### src/rtl/cnn_sched_pkg.sv
// Shared definitions for the CNN layer scheduler: FSM state encodings,
// register offsets and CTRL/STATUS bit positions.
package cnn_sched_pkg;

  typedef logic [2:0] state_t;

  localparam state_t ST_IDLE   = 3'd0;
  localparam state_t ST_LAUNCH = 3'd1;
  localparam state_t ST_WAIT   = 3'd2;
  localparam state_t ST_ACK    = 3'd3;
  localparam state_t ST_DONE   = 3'd4;
  localparam state_t ST_ERR    = 3'd5;

  localparam logic [3:0] REG_CTRL    = 4'h0;
  localparam logic [3:0] REG_MASK    = 4'h4;
  localparam logic [3:0] REG_STATUS  = 4'h8;
  localparam logic [3:0] REG_TIMEOUT = 4'hC;

  localparam int CTRL_START   = 0;
  localparam int CTRL_ABORT   = 1;
  localparam int CTRL_IRQ_CLR = 2;

  localparam int STAT_BUSY    = 0;
  localparam int STAT_DONE    = 1;
  localparam int STAT_ERROR   = 2;
  localparam int STAT_CUR_LSB = 8;

  function automatic logic is_busy(input state_t st);
    return (st == ST_LAUNCH) || (st == ST_WAIT) || (st == ST_ACK);
  endfunction

endpackage

### src/rtl/cnn_sched_next_sel.sv
// Combinational priority encoder: lowest set bit of i_mask above i_idx
// (or at/above i_idx when i_incl is set), with a valid flag.
module cnn_sched_next_sel #(
  parameter int NUM_LAYERS = 4
) (
  input  logic [NUM_LAYERS-1:0] i_mask,
  input  logic [2:0]            i_idx,
  input  logic                  i_incl,
  output logic [2:0]            o_idx,
  output logic                  o_valid
);

  logic [NUM_LAYERS-1:0] w_cand;

  genvar gi;
  generate
    for (gi = 0; gi < NUM_LAYERS; gi++) begin : g_cand
      assign w_cand[gi] = i_mask[gi] &&
                          ((3'(gi) > i_idx) || (i_incl && (3'(gi) == i_idx)));
    end
  endgenerate

  // Scan from the top down so the lowest candidate is the last one written.
  always_comb begin
    o_idx   = '0;
    o_valid = |w_cand;
    for (int i = NUM_LAYERS - 1; i >= 0; i--) begin
      if (w_cand[i]) o_idx = 3'(i);
    end
  end

endmodule

### src/rtl/cnn_layer_sched.sv
// Layer scheduler: starts each enabled layer in ascending order, acks its done, IRQs at end.
// Optional macro CNN_SCHED_TIMEOUT_EN adds a per-layer WAIT timeout that ends in ERR.
module cnn_layer_sched
  import cnn_sched_pkg::*;
#(
  parameter int NUM_LAYERS = 4
) (
  input  logic                  clk,
  input  logic                  resetn,
  input  logic                  cfg_wvalid,
  input  logic [3:0]            cfg_waddr,
  input  logic [31:0]           cfg_wdata,
  output logic                  cfg_wready,
  input  logic [3:0]            cfg_raddr,
  output logic [31:0]           cfg_rdata,
  output logic [NUM_LAYERS-1:0] layer_start,
  input  logic [NUM_LAYERS-1:0] layer_done,
  output logic [NUM_LAYERS-1:0] layer_ack,
  output logic                  sched_irq
);

  state_t                r_state;
  state_t                w_state_next;
  logic [NUM_LAYERS-1:0] r_mask;
  logic [NUM_LAYERS-1:0] r_mask_q;
  logic [NUM_LAYERS-1:0] w_mask_q_next;
  logic [2:0]            r_cur;
  logic [2:0]            w_cur_next;
  logic                  r_done;
  logic                  r_error;
  logic                  r_irq;

  logic                  w_wr_ctrl;
  logic                  w_wr_mask;
  logic                  w_start;
  logic                  w_abort;
  logic                  w_irq_clr;
  logic                  w_busy;
  logic                  w_clr_flags;
  logic [NUM_LAYERS-1:0] w_cur_oh;
  logic                  w_done_cur;
  logic                  w_timeout_hit;
  logic [31:0]           w_timeout_rd;
  logic [NUM_LAYERS-1:0] w_sel_mask;
  logic [2:0]            w_sel_base;
  logic [2:0]            w_sel_idx;
  logic                  w_sel_valid;
  logic                  w_unused;

  assign w_wr_ctrl = cfg_wvalid && (cfg_waddr == REG_CTRL);
  assign w_wr_mask = cfg_wvalid && (cfg_waddr == REG_MASK);
  assign w_start   = w_wr_ctrl && cfg_wdata[CTRL_START];
  assign w_abort   = w_wr_ctrl && cfg_wdata[CTRL_ABORT];
  assign w_irq_clr = w_wr_ctrl && cfg_wdata[CTRL_IRQ_CLR];
  assign w_busy    = is_busy(r_state);
  assign w_unused  = ^cfg_wdata;

  genvar gi;
  generate
    for (gi = 0; gi < NUM_LAYERS; gi++) begin : g_cur_oh
      assign w_cur_oh[gi] = (r_cur == 3'(gi));
    end
  endgenerate

  // Only the bit of the layer currently being waited on matters.
  assign w_done_cur = |(layer_done & w_cur_oh);

  // In IDLE the search covers the live MASK from bit 0; afterwards it walks mask_q above cur.
  assign w_sel_mask = (r_state == ST_IDLE) ? r_mask : r_mask_q;
  assign w_sel_base = (r_state == ST_IDLE) ? 3'd0 : r_cur;

  cnn_sched_next_sel #(
    .NUM_LAYERS (NUM_LAYERS)
  ) u_next_sel (
    .i_mask  (w_sel_mask),
    .i_idx   (w_sel_base),
    .i_incl  (r_state == ST_IDLE),
    .o_idx   (w_sel_idx),
    .o_valid (w_sel_valid)
  );

`ifdef CNN_SCHED_TIMEOUT_EN
  logic [31:0] r_timeout;
  logic [31:0] r_wait_cnt;
  logic [31:0] w_wait_cnt_inc;

  // The incremented value counts the current WAIT cycle, so TIMEOUT=N allows exactly N cycles.
  assign w_wait_cnt_inc = r_wait_cnt + 32'd1;
  assign w_timeout_hit  = (r_state == ST_WAIT) && (r_timeout != '0) &&
                          (w_wait_cnt_inc == r_timeout);
  assign w_timeout_rd   = r_timeout;

  always_ff @(posedge clk or posedge resetn) begin
    if (resetn) begin
      r_timeout  <= '0;
      r_wait_cnt <= '0;
    end else begin
      if (cfg_wvalid && (cfg_waddr == REG_TIMEOUT)) r_timeout <= cfg_wdata;
      if (r_state == ST_LAUNCH) r_wait_cnt <= '0;
      else if (r_state == ST_WAIT) r_wait_cnt <= w_wait_cnt_inc;
    end
  end
`else
  assign w_timeout_hit = 1'b0;
  assign w_timeout_rd  = '0;
`endif

  always_comb begin
    w_state_next  = r_state;
    w_cur_next    = r_cur;
    w_mask_q_next = r_mask_q;
    w_clr_flags   = 1'b0;
    case (r_state)
      ST_IDLE: begin
        if (w_start && !w_abort) begin
          w_mask_q_next = r_mask;
          w_clr_flags   = 1'b1;
          if (w_sel_valid) begin
            w_cur_next   = w_sel_idx;
            w_state_next = ST_LAUNCH;
          end else begin
            w_state_next = ST_DONE;
          end
        end
      end
      ST_LAUNCH: w_state_next = ST_WAIT;
      ST_WAIT: begin
        if (w_done_cur) w_state_next = ST_ACK;
        else if (w_timeout_hit) w_state_next = ST_ERR;
      end
      ST_ACK: begin
        if (w_sel_valid) begin
          w_cur_next   = w_sel_idx;
          w_state_next = ST_LAUNCH;
        end else begin
          w_state_next = ST_DONE;
        end
      end
      ST_DONE: w_state_next = ST_IDLE;
      ST_ERR:  w_state_next = ST_IDLE;
      default: w_state_next = ST_IDLE;
    endcase
    // Abort drops straight back to IDLE without touching cur or the IRQ.
    if (w_abort && w_busy) begin
      w_state_next = ST_IDLE;
      w_cur_next   = r_cur;
    end
  end

  always_ff @(posedge clk or posedge resetn) begin
    if (resetn) begin
      r_state  <= ST_IDLE;
      r_mask   <= '0;
      r_mask_q <= '0;
      r_cur    <= '0;
      r_done   <= 1'b0;
      r_error  <= 1'b0;
      r_irq    <= 1'b0;
    end else begin
      r_state  <= w_state_next;
      r_cur    <= w_cur_next;
      r_mask_q <= w_mask_q_next;
      if (w_wr_mask) r_mask <= cfg_wdata[NUM_LAYERS-1:0];
      if (w_clr_flags) begin
        r_done  <= 1'b0;
        r_error <= 1'b0;
      end else begin
        if (r_state == ST_DONE) r_done  <= 1'b1;
        if (r_state == ST_ERR)  r_error <= 1'b1;
      end
      // Completion outranks a simultaneous IRQ_CLR.
      if ((r_state == ST_DONE) || (r_state == ST_ERR)) r_irq <= 1'b1;
      else if (w_irq_clr) r_irq <= 1'b0;
    end
  end

  assign layer_start = (r_state == ST_LAUNCH) ? w_cur_oh : '0;
  assign layer_ack   = (r_state == ST_ACK)    ? w_cur_oh : '0;
  assign sched_irq   = r_irq;
  assign cfg_wready  = 1'b1;

  always_comb begin
    cfg_rdata = '0;
    case (cfg_raddr)
      REG_MASK:    cfg_rdata = 32'(r_mask);
      REG_STATUS: begin
        cfg_rdata[STAT_BUSY]            = w_busy;
        cfg_rdata[STAT_DONE]            = r_done;
        cfg_rdata[STAT_ERROR]           = r_error;
        cfg_rdata[STAT_CUR_LSB +: 3]    = r_cur;
      end
      REG_TIMEOUT: cfg_rdata = w_timeout_rd;
      default:     cfg_rdata = '0;
    endcase
  end

endmodule

### config.mk
export PLATFORM = ihp-sg13g2
export DESIGN_NAME = cnn_layer_sched
export DESIGN_NICKNAME = d
export VERILOG_FILES = /design/src/rtl/cnn_sched_pkg.sv /design/src/rtl/cnn_sched_next_sel.sv /design/src/rtl/cnn_layer_sched.sv
export SDC_FILE = /design/constraint.sdc
export NUM_CORES = 1
export LEC_CHECK = 0
export BUFFER_PORTS_ARGS = -buffer_cell sg13g2_buf_4
export CAP_MARGIN = 20
export CORE_MARGIN = 18
export CORE_UTILIZATION = 45
export CTS_CLUSTER_SIZE = 5
export DETAILED_ROUTE_END_ITERATION = 10
export GPL_ROUTABILITY_DRIVEN = 0
export GPL_TIMING_DRIVEN = 0
export PLACE_DENSITY = 0.86
export RECOVER_POWER = 100
export SKIP_LAST_GASP = 1
export SLEW_MARGIN = 20
export SYNTH_ARGS = -nofsm -noshare
export SYNTH_HDL_FRONTEND = slang
export SYNTH_SLANG_ARGS = --single-unit
### constraint.sdc
create_clock -name clk -period 2.1 [get_ports clk]
set_clock_uncertainty 0.1 [all_clocks]
set_input_delay 0.315 -clock clk [delete_from_list [all_inputs] [get_ports clk]]
set_output_delay 0.315 -clock clk [all_outputs]
set_load 0.005 [all_outputs]
; Yosys cells after proc, flatten, opt, wreduce, memory -nomap -nowiden
; Cells that the tools add are included.
[word_totals]
in_bits = 47
output_inout_bits = 42
ff_bits = 17
wordCells = 91
[classes]
n_eq_ne = 17
n_bitwise = 2
muxes = 27
reduce_logical = 35
magnitude_cmp = 3
[op_table]
columns = op, n
row1 = two-way mux 3 bit, 11
row2 = logical AND 1 bit, 15
row3 = equality test 3 x 2 -> 1 bit (second input constant), 4
row4 = two-way mux 4 bit, 3
row5 = one-hot mux 3 bit (2 select lines), 2
row6 = one-hot mux 3 bit (4 select lines), 1
row7 = zero test 3 bit, 3
row8 = two-way mux 1 bit, 9
row9 = equality test 4 x 3 -> 1 bit (second input constant), 2
row10 = nonzero test 2 bit, 4
row11 = OR reduction 4 bit, 2
row12 = equality test 2 x 3 -> 1 bit (first input constant), 2
row13 = equality test 3 x 1 -> 1 bit (second input constant), 2
row14 = equality test 3 bit (second input constant), 2
row15 = > comparator 2 x 3 -> 1 bit (first input constant), 2
row16 = logical OR 1 bit, 6
row17 = AND 4 bit, 1
row18 = equality test 4 bit (second input constant), 1
row19 = zero test 4 bit, 1
row20 = AND reduction 2 bit, 2
row21 = equality test 1 x 3 -> 1 bit (first input constant), 1
row22 = > comparator 1 x 3 -> 1 bit (first input constant), 1
row23 = inequality test 3 x 2 -> 1 bit (second input constant), 1
row24 = inequality test 3 bit (second input constant), 1
row25 = other kinds (5), 5

; Depth between registers and ports, before layout
; Gate-level depths: netlist of the first run.
[depth]
word_depth = 13
mapped_depth = 6
ltp_nobuf = 5

; Modules after synthesis
; Synthesis of the first run repeated with hierarchy kept, for this count alone.
[hier_totals]
hier_cells = 165
area_unflattened_um2 = 2291.4
[by_module_without_submodules]
columns = mod, n_inst, seq_area_each_um2, area_per_inst_um2, cells_per_inst
row1 = cnn_layer_sched, 1, 832.8, 2097.3, 143
row2 = cnn_sched_next_sel, 1, 0.0, 194.1, 22

; Worst setup path before layout of the first run
; No wires, ideal clock.
[synth_timing]
path_type = in2reg
from = in cfg_wvalid
to = reg r_cur[0]
path_buffers = 0
slack_ns = 0.918
required_time_ns = 1.878
setup_time_ns = 0.122
path_stages = 5
arrival_ns = 0.960
cell_sequence = nor2b_2 -> nand4_1 -> a22oi_1 -> nand2b_1 -> mux2_1
[synth_via]
elab_chain_cells = 6
elab_cells_between_ends = 9
classes_between = 1 x eq/ne / 1 x bitwise / 7 x reduce/logical
[synth_rtl]
columns = item, line_no
row1 = "start, declared", cnn_layer_sched.sv:10  ; input logic cfg_wvalid,
row2 = logical AND 1 bit *, cnn_layer_sched.sv:50  ; assign w_wr_ctrl = cfg_wvalid && (cfg_waddr == REG_CTRL);
row3 = logical AND 1 bit, cnn_layer_sched.sv:53  ; assign w_abort = w_wr_ctrl && cfg_wdata[CTRL_ABORT];
row4 = zero test 1 bit, cnn_layer_sched.sv:115  ; if (w_start && !w_abort) begin
row5 = logical AND 1 bit, cnn_layer_sched.sv:115
row6 = inequality test 2 bit (no source line), --
row7 = AND reduction 3 bit (no source line) *, --
row8 = "end signal, assigned", cnn_layer_sched.sv:161  ; r_cur <= w_cur_next;
row9 = "end, declared", cnn_layer_sched.sv:27  ; logic [2:0] r_cur;
; Every way passes the cells marked *; elsewhere a longest branch is shown, timed or not.
; A chain may end at the register's enable or synchronous reset.

; Worst setup path after layout of the first run
[layout_timing]
from = reg r_cur[1]
to = out layer_ack[3]
[layout_via]
elab_chain_cells = 2
[layout_rtl]
columns = item, line_no
row1 = equality test 3 x 2 -> 1 bit, cnn_layer_sched.sv:61  ; assign w_cur_oh[gi] = (r_cur == 3'(gi));
row2 = two-way mux 4 bit, cnn_layer_sched.sv:178  ; assign layer_ack = (r_state == ST_ACK) ? w_cur_oh : '0;
row3 = "end, declared", cnn_layer_sched.sv:18  ; output logic [NUM_LAYERS-1:0] layer_ack,
; No other way between the ends.

==> impl_metrics.csv, run 1 <==
group,metric,value,unit
status,outcome,"finished clean",
synthesis,avgSynthCellArea,14.4,µm²
synthesis,netlist_area,0.00188,mm²
clock_network,holdBufCountCts,0,
synthesis,ys_types,32,
setup_path,r2r_cells,7,
sta,setup_violations,0,
clock_network,clock_latency,0.18,ns
clock_network,root_buffer,"buf_2",
detailed_routing,route.metal4.wl,149,µm
detailed_routing,wl,4520,µm
global_route,grt.total_usage,0.0692,
power_and_ir_drop,ir_worst_vdd,1.83,mV
layout,final_util,0.669,
clock_network,clk_pin_slew,0.05,ns
die,tapCellCount,0,
setup_path,ff2ff_setup_slack,0.66,ns
detailed_routing,post_drt_wl_per_cell,22.9,µm
sta,max_freq,646,MHz
setup_path,end_kind,"output pin",
placed_design,dpl.cell_count,191,
sta,drv_fanout,0,
global_route,antenna_found_initial,0,
detailed_routing,drt-initial-drc-count,100,
synthesis,synth_top_area_share,0.392,
sta,rsz0062_at_grt,"false",
synthesis,yosysMostFrequentCell,"buf_1",
worst_hold_path,hp-start,"sched_irq",
placed_design,port_buffers,33,
sta,worst_pin_slew,0.257,ns
placed_design,dpl_cell_area,0.00256,mm²
setup_path,crit_type,"reg2out",
placed_design,detailed_place_hpwl,3930,µm
clock_network,tritoncts,"built",
power_and_ir_drop,power.total,0.989,mW
setup_path,cp_data_required_time,1.68,ns
layout,drive_gt1_frac,0.137,
clock_network,htreeDepth,2,
global_route,grt_pass1_wl,7200,µm
setup_path,r2r_start,"r_cur[1]",
setup_path,start_kind,"register",
die,start_util,0.482,
layout,design_area,0.00260,mm²
sta,fin_tns_setup,0,ns
sta,finalHoldViolCount,0,
sta,layout_setup_ws,0.552,ns
worst_hold_path,hold_class,"reg2reg",
detailed_routing,antenna_left,0,
synthesis,syn_inst,130,
layout,n_antenna_cell,0,
synthesis,ys_ff_latch,15,
detailed_routing,vias,1000,
layout,syn2layout_area_growth,38.7,%
detailed_routing,drt-metal2-wl,2010,µm
detailed_routing,viasPerCell,5.08,
synthesis,ys.flop_type,"dfrbpq_1",
synthesis,ys_seq_area_frac,0.392,
sta,fin_hold_ws,0.213,ns
setup_path,critPathMaxFanout,8,
detailed_routing,dr.pass1.iters,4,
power_and_ir_drop,powerDensity,380,mW/mm²
die,die_x,101,µm
placed_design,preCtsSetupSlack,0.712,ns
global_route,grt_start_max_net_pins,9,
die,core,0.00389,mm²
worst_hold_path,holdPathStages,1,
sta,timing.slew.headroom,0.897,
clock_network,cts_sinks,15,
sta,period_share,0.737,
detailed_routing,top_layer,"Metal4",
synthesis,synth_common_cells,"buf_1 (27), dfrbpq_1 (15), nor2_1 (14)",
die,die_h,101,µm
global_route,first_global_vias,1108,
die,num_rows,16,
detailed_routing,drc,0,
detailed_routing,dr_wl_metal3,2360,µm
power_and_ir_drop,power.leakage,95.3,nW
run,drv_cap,0,
synthesis,ys_warn_count,1,
layout,stdcell_count,197,
die,dieArea,0.0101,mm²
setup_path,r2r-end,"r_cur[0]",
clock_network,numCtsBuffers,5,
die,io_pins,89,
clock_network,cts_buffer_depth,2,
sta,drv_slew,0,
clock_network,post_cts_resize_count,0,
synthesis,netlist.top_cell.by_area,"dfrbpq_1",
global_route,overflow,0,
layout,fin_nets,245,
synthesis,synth_area_leaders,"dfrbpq_1 (39%), buf_1 (10%), mux2_1 (8.7%)",
worst_hold_path,min_to,"sched_irq",
sta,fin_crit,1.55,ns
clock_network,post_cts.repair.setup_buffers,0,
setup_path,arrival,1.13,ns
## sequential cells by signal (all words and copies together) (netlist names)
name / count
r_mask: 4
r_mask_q: 3
r_state: 3
r_cur: 2
r_done: 1
r_error: 1
sched_irq: 1
## worst max-delay path by stage
stage | depth (start not counted) | start | end
floorplan | 5 | cfg_wvalid | r_cur[0]
global placement | 6 | cfg_wvalid | r_cur[0]
detailed placement | 6 | cfg_wvalid | r_cur[0]
CTS | 5 | r_cur[1] | layer_ack[3]
global route | 5 | r_cur[1] | layer_ack[3]
finish | 5 | r_cur[1] | layer_ack[3]
## cell usage in the layout, fill, tap and decap left out, types with 2 or more instances in the layout
cell type	instances
nor3_1	8
nand2_1	6
nor2b_1	6
a21oi_1	2
buf_2	5
mux2_1	9
o21ai_1	3
dlygate4sd2_1	17
buf_4	16
and2_1	4
nand2b_1	4
inv_1	7
dfrbpq_1	15
nor2_1	14
tielo	26
a22oi_1	7
nand3_1	2
buf_1	30
nand3b_1	2
## power breakdown
part           internal [mW]  switching (mW)
Clock                 0.0483          0.0610
Sequential             0.501          0.0595
Combinational          0.176           0.143
## cells by family (layout without fill, tap and decap cells)
group           after synthesis  count (layout)  share of synthesized area
xor+xnor                      1               1                    0.00774
other cells                   2              27                    0.00774
buf+inv                      35              77                      0.144
compound gates               14              14                     0.0792
simple gates                 52              52                      0.251
mux                          11              11                      0.118
flops                        15              15                      0.392
## worst max-delay path: stages, from the launching register on
cell	delay, ns
dfrbpq_1	0.19
buf_8	0.07
buf_1	0.22
nand2_1	0.16
nor2_1	0.08
dlygate4sd2_1	0.21
## metal layers
layer   track usage  vias up
Metal4      0.00198        0
Metal2        0.153      440
Metal3        0.125       27
Metal5            0        -
Metal1            -      533
## layout make-up
type,instances,area (µm²)
Timing Repair Buffer,36,501
Fill cell,202,1290
Tie cell,27,196
Multi-Input combinational cell,78,849
Inverter,7,50.8
Clock inverter,1,5.44
Sequential cell,15,735
Clock buffer,5,45.4
Buffer,28,220
(Power assumes the default switching activity.)
==> run 2, diff against run 1 <==
Settings changed: ABC_AREA set to 1, CORE_ASPECT_RATIO set to 1.1, CORE_UTILIZATION 45 to 44, PLACE_DENSITY 0.86 to 0.82.
Clock period 2.1 ns to 1.6 ns, I/O delays scaled along.
==> run 2 against run 1 <==
Compared with the run above: hold slack got worse by 0.082 ns; design area increased by 9.3%; setup slack got worse by 0.42 ns; clock-buffer cell count unchanged; flip-flop and latch count unchanged; largest power group unchanged; largest cell class unchanged; critical path type unchanged; first-iteration DRC count increased by 4.0%; sequential share of layout area decreased by 2.4 points.
==> impl_metrics.csv, run 2 <==
group,metric,value,unit
sta,fin_crit,1.47,ns
layout,multi_input_area,962,µm²
setup_path,r2r_start,"r_state[1]",
sta,period_share,0.919,
synthesis,ys_warn_count,1,
layout,register_area,735,µm²
die,die_x,102,µm
detailed_routing,post_drt_wl_per_cell,18.6,µm
sta,rsz0062_at_grt,"false",
die,core,0.00444,mm²
die,die_h,108,µm
layout,syn2layout_area_growth,36.4,%
die,io_pins,89,
power_and_ir_drop,power.leakage,110,nW
synthesis,yosysMostFrequentCell,"nand2_1",
detailed_routing,dr.pass1.iters,4,
status,outcome,"finished clean",
sta,setup_violations,0,
synthesis,ys_types,25,
sta,fin_tns_setup,0,ns
synthesis,synth_common_cells,"nand2_1 (28), buf_1 (27), inv_1 (18)",
die,start_util,0.469,
run,drv_cap,0,
clock_network,tritoncts,"built",
global_route,antenna_found_initial,0,
power_and_ir_drop,seq_power_share,0.454,
detailed_routing,route.metal4.wl,107,µm
clock_network,root_buffer,"buf_2",
setup_path,path_cells,"inv_2 > buf_8 > buf_1 > nand3_1 > buf_4 > nor3_1 > dlygate4sd1_1",
global_route,first_global_vias,1176,
layout,final_cell_mix,"buf_1 (35), nand2_1 (30), tielo (26)",
layout,n_fill_cell,264,
synthesis,ys_seq_area_frac,0.352,
sta,max_freq,680,MHz
synthesis,ys.flop_type,"dfrbpq_1",
placed_design,dpl_cell_area,0.00280,mm²
setup_path,r2r-end,"r_mask_q[3]",
layout,largest-register,"r_mask",
power_and_ir_drop,clkPwrFrac,0.092,
synthesis,netlist.top_cell.by_area,"dfrbpq_1",
die,dieArea,0.0110,mm²
setup_path,cp_data_required_time,1.26,ns
layout,drive_gt1_frac,0.135,
power_and_ir_drop,net-switching-power,0.533,mW
clock_network,numCtsBuffers,5,
setup_path,slowest_delay,0.23,ns
synthesis,synth_area_leaders,"dfrbpq_1 (35%), nand2_1 (9.7%), buf_1 (9.4%)",
synthesis,netlist_area,0.00208,mm²
global_route,overflow,0,
power_and_ir_drop,power.internal,1.05,mW
die,num_rows,18,
clock_network,cts_sinks,15,
setup_path,crit_slowest_cell,"dfrbpq_1",
clock_network,post_cts_resize_count,0,
synthesis,avgSynthCellArea,11.6,µm²
global_route,grt_pass1_wl,7660,µm
clock_network,clk_pin_slew,0.05,ns
layout,reg.largest.list,"r_mask (4), r_mask_q (3), r_state (3)",
global_route,grt.total_usage,0.0634,
setup_path,end_kind,"output pin",
setup_path,critPathMaxFanout,8,
power_and_ir_drop,powerDensity,556,mW/mm²
detailed_routing,wl,4700,µm
setup_path,startpoint,"r_state[2]",
placed_design,port_buffers,33,
layout,largest_register_ff_count,4,
detailed_routing,drt-metal2-wl,2490,µm
synthesis,syn_inst,179,
clock_network,cts_buffer_depth,2,
layout,final_common_cell,"buf_1",
layout,design_area,0.00284,mm²
setup_path,crit_type,"reg2out",
setup_path,crit_end,"layer_ack[1]",
detailed_routing,drt-initial-drc-count,104,
setup_path,arrival,1.13,ns
sta,drv_fanout,0,
sta,finalHoldViolCount,0,
die,tapCellCount,0,
layout,fin_nets,300,
power_and_ir_drop,power.total,1.58,mW
sta,timing.slew.headroom,0.850,
setup_path,start_kind,"register",
detailed_routing,viasPerCell,4.61,
worst_hold_path,hold_class,"in2reg",
layout,n_antenna_cell,0,
clock_network,holdBufCountCts,0,
synthesis,ys_ff_latch,15,
detailed_routing,antenna_left,0,
global_route,grt_start_max_net_pins,9,
detailed_routing,dr_wl_metal3,2100,µm
setup_path,ff2ff_setup_slack,0.19,ns
power_and_ir_drop,switching_share,0.337,
clock_network,htreeDepth,2,
setup_path,r2r_cells,7,
detailed_routing,drc,0,
sta,worst_pin_slew,0.375,ns
detailed_routing,vias,1161,
clock_network,clock_latency,0.19,ns
power_and_ir_drop,p_comb_frac,0.454,
sta,drv_slew,0,
power_and_ir_drop,ir_worst_vdd,8.58,mV
synthesis,synth_top_area_share,0.352,
placed_design,detailed_place_hpwl,4040,µm
[run 2: per-layer routing]
metal,part of all wire,global-route usage
Metal5,0,0
Metal4,0.023,0
Metal3,0.45,0.0939
Metal2,0.53,0.169
[run 2: cell families (layout without fill, tap and decap cells)]
| logic type | Yosys count | count (layout) | synth area share |
|---|---|---|---|
| other | 2 | 27 | 0.00696 |
| AND/OR/NAND/NOR | 94 | 94 | 0.389 |
| flip-flops | 15 | 15 | 0.352 |
| buffers and inverters | 49 | 97 | 0.167 |
| AO/OA/AOI/OAI | 19 | 19 | 0.0844 |
[run 2: final cells by class]
type                            instances  area share
Clock buffer                            5      0.0160
Multi-Input combinational cell        113       0.338
Timing Repair Buffer                   42       0.194
Inverter                               19      0.0370
Buffer                                 30      0.0855
Clock inverter                          1     0.00191
Sequential cell                        15       0.258
Tie cell                               27      0.0689
[run 2: worst min path at each step]
stage | start | end | slack (ns) | depth (start not counted)
finish | cfg_wdata[3] | r_mask[3] | 0.13 | 3
global route | cfg_wdata[3] | r_mask[3] | 0.12 | 3
CTS | cfg_wdata[3] | r_mask[3] | 0.13 | 3
detailed placement | sched_irq | sched_irq | 0.19 | 2
global placement | r_mask[3] | r_mask_q[3] | 0.19 | 2
floorplan | r_error | r_error | 0.18 | 2
[run 2: worst max-delay path, delay by kind of cell, from the launching register on]
kind,cells,cell delay (ns)
flip-flops,1,0.23
buffers and inverters,5,0.53
AND/OR/NAND/NOR,2,0.18
[run 2: metrics by stage]
step / setup WS [ns] / std cells / util / hold WS (ns)
2_1_floorplan: 0.537 / 204 / - / 0.177
3_3_place_gp: 0.317 / 237 / 0.618 / 0.191
3_5_place_dp: 0.208 / 244 / 0.629 / 0.189
4_1_cts: 0.0408 / 250 / 0.641 / 0.132
5_1_grt: 0.0179 / 252 / 0.640 / 0.119
6_report: 0.129 / 252 / 0.640 / 0.131
[run 2: power by group through the flow]
| stage | Combinational (mW) | Clock (mW) | Sequential, mW |
|---|---|---|---|
| 5_1_grt | 0.819 | 0.165 | 0.726 |
| 3_5_place_dp | 0.730 | 0 | 0.729 |
| 6_report | 0.717 | 0.145 | 0.718 |
| 3_3_place_gp | 0.698 | 0 | 0.725 |
| 2_1_floorplan | 0.523 | 0 | 0.714 |
| 4_1_cts | 0.737 | 0.147 | 0.722 |
[run 2: repair_timing]
item	4_1_cts	5_1_grt
endpoints found under the setup margin	0	4
setup buffers	0	2
endpoints found under the hold margin	0	0
